File: src/rtl/otter_alu_pkg.sv
// Shared ALU definitions: op-code encoding ({func7[5], func3}) and datapath widths.
package otter_alu_pkg;

    localparam int unsigned XLEN = 32;
    localparam int unsigned OP_W = 4;
    localparam int unsigned SHAMT_W = 5;

    typedef enum logic [OP_W-1:0] {
        ADD  = 4'd0,
        SLL  = 4'd1,
        SLT  = 4'd2,
        SLTU = 4'd3,
        XOR  = 4'd4,
        SRL  = 4'd5,
        OR   = 4'd6,
        AND  = 4'd7,
        SUB  = 4'd8,
        LUI  = 4'd9,
        MUL  = 4'd10,
        SRA  = 4'd13
    } alu_op_t;

endpackage

File: src/rtl/otter_alu.sv
// OTTER ALU: purely combinational, result valid in the same cycle as its inputs.
//   op_i     : operation code ({func7[5], func3}); undefined codes yield 0
//   a_i, b_i : operands (shift amount taken from b_i[4:0])
//   result_o : operation result (low XLEN bits for multiply)
module otter_alu
    import otter_alu_pkg::*;
(
    input  logic [OP_W-1:0] op_i,
    input  logic [XLEN-1:0] a_i,
    input  logic [XLEN-1:0] b_i,
    output logic [XLEN-1:0] result_o
);

    logic [SHAMT_W-1:0] shamt;

    assign shamt = b_i[SHAMT_W-1:0];

    // Operation decode
    always_comb begin
        result_o = '0;
        case (alu_op_t'(op_i))
            ADD:  result_o = a_i + b_i;
            SUB:  result_o = a_i - b_i;
            OR:   result_o = a_i | b_i;
            AND:  result_o = a_i & b_i;
            XOR:  result_o = a_i ^ b_i;
            SRL:  result_o = a_i >> shamt;
            SLL:  result_o = a_i << shamt;
            SRA:  result_o = XLEN'($signed(a_i) >>> shamt);
            SLT:  result_o = XLEN'($signed(a_i) < $signed(b_i));
            SLTU: result_o = XLEN'(a_i < b_i);
            LUI:  result_o = a_i;
            MUL:  result_o = XLEN'(a_i * b_i);
            default: result_o = '0;
        endcase
    end

endmodule

File: src/rtl/otter_alu_arbiter.sv
// Two-requester round-robin front end for a single shared OTTER ALU, with a
// one-entry registered result buffer routed back to the granted requester.
//   CLK, RST            : clock, synchronous active-high reset
//   req<k>_valid/ready  : request handshake (ready is combinational on valid)
//   req<k>_op/_a/_b     : op code and operands
//   rsp<k>_valid/ready  : response handshake
//   rsp<k>_data         : shared result register, meaningful only with valid
//   busy                : result buffer occupied
module otter_alu_arbiter
    import otter_alu_pkg::*;
(
    input  logic            CLK,
    input  logic            RST,
    input  logic            req0_valid,
    output logic            req0_ready,
    input  logic [OP_W-1:0] req0_op,
    input  logic [XLEN-1:0] req0_a,
    input  logic [XLEN-1:0] req0_b,
    input  logic            req1_valid,
    output logic            req1_ready,
    input  logic [OP_W-1:0] req1_op,
    input  logic [XLEN-1:0] req1_a,
    input  logic [XLEN-1:0] req1_b,
    output logic            rsp0_valid,
    input  logic            rsp0_ready,
    output logic [XLEN-1:0] rsp0_data,
    output logic            rsp1_valid,
    input  logic            rsp1_ready,
    output logic [XLEN-1:0] rsp1_data,
    output logic            busy
);

    logic            rsp_valid_q, rsp_valid_d;
    logic            rsp_owner_q, rsp_owner_d;
    logic [XLEN-1:0] rsp_data_q,  rsp_data_d;
    logic            last_grant_q, last_grant_d;

    logic            grant;
    logic            grant_vld;
    logic            drain;
    logic            can_accept;
    logic            accept;
    logic [OP_W-1:0] alu_op;
    logic [XLEN-1:0] alu_a;
    logic [XLEN-1:0] alu_b;
    logic [XLEN-1:0] alu_y;

    // Round-robin grant: on conflict, favour the requester not served last
    always_comb begin
        grant_vld = req0_valid | req1_valid;
        grant     = req1_valid;
        if (req0_valid && req1_valid) begin
            grant = ~last_grant_q;
        end
    end

    // Buffer frees up in the same cycle its owner consumes it (pass-through)
    assign drain      = rsp_valid_q && (rsp_owner_q ? rsp1_ready : rsp0_ready);
    assign can_accept = !rsp_valid_q || drain;
    // Nothing is accepted while reset is asserted
    assign accept     = grant_vld && can_accept && !RST;

    assign req0_ready = accept && !grant;
    assign req1_ready = accept &&  grant;

    // Operand mux into the single shared ALU
    assign alu_op = grant ? req1_op : req0_op;
    assign alu_a  = grant ? req1_a  : req0_a;
    assign alu_b  = grant ? req1_b  : req0_b;

    otter_alu u_alu (
        .op_i     (alu_op),
        .a_i      (alu_a),
        .b_i      (alu_b),
        .result_o (alu_y)
    );

    // Result buffer and grant pointer next state
    always_comb begin
        rsp_valid_d  = rsp_valid_q;
        rsp_owner_d  = rsp_owner_q;
        rsp_data_d   = rsp_data_q;
        last_grant_d = last_grant_q;
        if (accept) begin
            rsp_valid_d  = 1'b1;
            rsp_owner_d  = grant;
            rsp_data_d   = alu_y;
            last_grant_d = grant;
        end else if (drain) begin
            rsp_valid_d  = 1'b0;
        end
    end

    // State registers; pointer resets to 1 so requester 0 wins the first conflict
    always_ff @(posedge CLK) begin
        if (RST) begin
            rsp_valid_q  <= 1'b0;
            rsp_owner_q  <= 1'b0;
            rsp_data_q   <= '0;
            last_grant_q <= 1'b1;
        end else begin
            rsp_valid_q  <= rsp_valid_d;
            rsp_owner_q  <= rsp_owner_d;
            rsp_data_q   <= rsp_data_d;
            last_grant_q <= last_grant_d;
        end
    end

    assign rsp0_valid = rsp_valid_q && !rsp_owner_q;
    assign rsp1_valid = rsp_valid_q &&  rsp_owner_q;
    assign rsp0_data  = rsp_data_q;
    assign rsp1_data  = rsp_data_q;
    assign busy       = rsp_valid_q;

endmodule

File: config.mk
export PLATFORM = ihp-sg13g2
export DESIGN_NAME = otter_alu_arbiter
export DESIGN_NICKNAME = d
export VERILOG_FILES = /design/src/rtl/otter_alu_pkg.sv /design/src/rtl/otter_alu.sv /design/src/rtl/otter_alu_arbiter.sv
export SDC_FILE = /design/constraint.sdc
export NUM_CORES = 2
export LEC_CHECK = 0
export BUFFER_PORTS_ARGS = -buffer_cell sg13g2_buf_2
export CORE_MARGIN = 17
export CORE_UTILIZATION = 45
export DETAILED_ROUTE_END_ITERATION = 12
export GPL_TIMING_DRIVEN = 1
export PLACE_DENSITY = 0.7
export SLEW_MARGIN = 25
export SYNTH_ARGS = -nofsm -noshare
export SYNTH_HDL_FRONTEND = slang
export SYNTH_HIERARCHICAL = 1
export SYNTH_SLANG_ARGS = --single-unit
File: constraint.sdc
create_clock -name CLK -period 5.15 [get_ports CLK]
set_clock_uncertainty 0.2 [all_clocks]
set_input_delay 0.2575 -clock CLK [delete_from_list [all_inputs] [get_ports CLK]]
set_output_delay 0.2575 -clock CLK [all_outputs]
set_load 0.01 [all_outputs]
==> metrics.txt <==
violated checks=setup timing; Pins Over Slew Limit=0; die width=396 um; Mapped Cells=5557; Hold Path Stages=4; WHS=0.151 ns; antenna cells=0; worst skew pair latency=0.16 ns; CP Data Required Time=4.99 ns; Final setup viols=14; placer congestion estimate=0.610; r2r startpoint=last_grant_q; Initial DRC Count=3441; clock root cell=buf_16; vias in the first global route=40700; post-cts hold buffer count=0; FF-to-FF End=rsp0_data[31]; clk sink count=35; sequential cell area fraction in the yosys report=0.0292; IO Count=211; Tapcell Cnt=0; Worst-Margin Slew=0.560 ns; Worst setup EP type=flop; Synth Area per Inst=10.6 um^2; Worst EP arrival=5.64 ns; total congestion overflow=0; most common cell after layout, fill and taps aside=buf_1; worst reg2reg path depth=45; first-pass GRT wire length=259000 um; fin crit share=1.13; register clock-pin slew on the reported worst setup and hold paths=0.02 ns; HP Start=rsp1_ready; Worst Path Max Fanout=8; Initial Util=0.454; crit path time final=5.80 ns; fin worst setup slack=-0.649 ns; status=finished with violations; DRC=0; most frequent cells in the layout=buf_1 (1897), nand2_1 (929), xnor2_1 (738); max-cap viol count=0; synthesized flop and latch total=35; CP Class=input pin to flop; htree depth=3; die area=156000 um^2; antenna violations before repair=0; Distinct cells, synth=40; unrepaired setup endpoints after global routing=true; DR WL/cell=23.0 um; drt total wl=171000 um; P&R area growth vs syn=25.7%; # port buffers=210; CTS tree=done; share of cells above drive strength 1=0.0838; pin count of the biggest net entering global routing=9; CORE AREA=130000 um^2; Post-Syn Area=58800 um^2; Startpoint Class=input pin; final hold vios=0; reg2reg setup slack=-0.64 ns; synth warn=4; Relative slew margins=0.777; Post-synth top flop=dfrbpq_1; vias per inst=5.96; final non-filler cell total=7443; Die H=396 um; site row count=95; CP max stage delay=0.23 ns; max-fanout violation count=0; post-place setup slack=-0.756 ns; DRT antenna net count=0; fill cell total of the finished layout=7750; fmax=0.172 GHz; via count=44400; TritonCTS Buffers=9; Worst Hold End=rsp_owner_q; DR pass1 iterations=5; worst hold path type=input pin to flop; Post-DP HPWL=146000 um; Total GRT Usage=0.135; cell total after placement=7201; CTS Buffer Depth=2; cell repeated most along the worst path=buf_2; Slowest cell on crit path=a221oi_1; nets=7582
[area by class of cell]
type | instances | area, um^2 | share of cell area
clock inverters | 5 | 27.2 | 0.000368
clock buffers | 9 | 408 | 0.00552
multi-input cells | 4797 | 50800 | 0.687
flip-flops and latches | 35 | 1720 | 0.0232
tie cells | 35 | 254 | 0.00344
inverters | 140 | 773 | 0.0105
repair buffers | 2422 | 19900 | 0.270
[timing repair]
| action | CTS | global route |
|---|---|---|
| gates cloned | 0 | 0 |
| endpoints found under the setup margin | 12 | 15 |
| setup buffers | 128 | 125 |
| resized for setup | 64 | 88 |
| pin swaps | 110 | 138 |
[cell usage after synthesis, types with 111 or more instances]
cell | number | area, um^2
a21oi_1 | 346 | 3140
a21o_1 | 111 | 1410
nand3_1 | 126 | 1140
mux2_1 | 224 | 4060
xor2_1 | 230 | 3340
nand2_1 | 936 | 6790
xnor2_1 | 738 | 10700
or2_1 | 121 | 1100
a22oi_1 | 136 | 1480
inv_1 | 137 | 746
o21ai_1 | 492 | 4460
nor2_1 | 484 | 3510
nand4_1 | 174 | 1890
and2_1 | 159 | 1440
buf_1 | 376 | 2730
[flip-flops by register name, indices dropped and copies added, names as in the netlist]
name,count
rsp0_data,32
busy,1
last_grant_q,1
rsp_owner_q,1
[critical path, delay by kind of cell]
kind / cells / cell delay (ns)
compound gates: 12 / 1.56
mux: 1 / 0.15
simple gates: 8 / 0.83
buf+inv: 18 / 1.71
xor+xnor: 8 / 1.11
[per-layer routing]
metal | wire length (um) | global-route usage | vias to the layer above
Metal2 | 81100 | 0.326 | 19500
Metal1 | - | - | 22300
Metal3 | 72800 | 0.212 | 2432
Metal4 | 16700 | 0.0122 | 71
Metal5 | 700 | 0.000437 | -
[worst max path at each step]
stage | cells past startpoint | from | end
CTS | 42 | last_grant_q | rsp0_data[27]
floorplan | 42 | req1_valid | rsp0_data[30]
global route | 56 | last_grant_q | rsp0_data[13]
global placement | 43 | req1_valid | rsp0_data[29]
detailed placement | 45 | req1_valid | rsp0_data[31]
finish | 47 | req1_valid | rsp0_data[31]
[metrics by stage]
step,TNS (ns),area (um^2),utilization
finish,-6.33,73900,0.570
global placement,-5.14,71100,0.548
global route,-11.66,73900,0.570
detailed placement,-6.50,71100,0.548
CTS,-3.64,72800,0.561
floorplan,0,59100,-
[kinds of logic after synthesis]
group	after synthesis	share of synthesized area
and+or+nand+nor	2415	0.345
buffers and inverters	724	0.113
AOI/OAI and AO/OA	1189	0.204
other	1	0.000123
muxes	225	0.0698
xor gates and xnor gates	968	0.239
DFF	35	0.0292
Power is left out: the tool's default activity adds up to more than one toggle a clock period on the data nets, which glitch-free logic cannot reach.
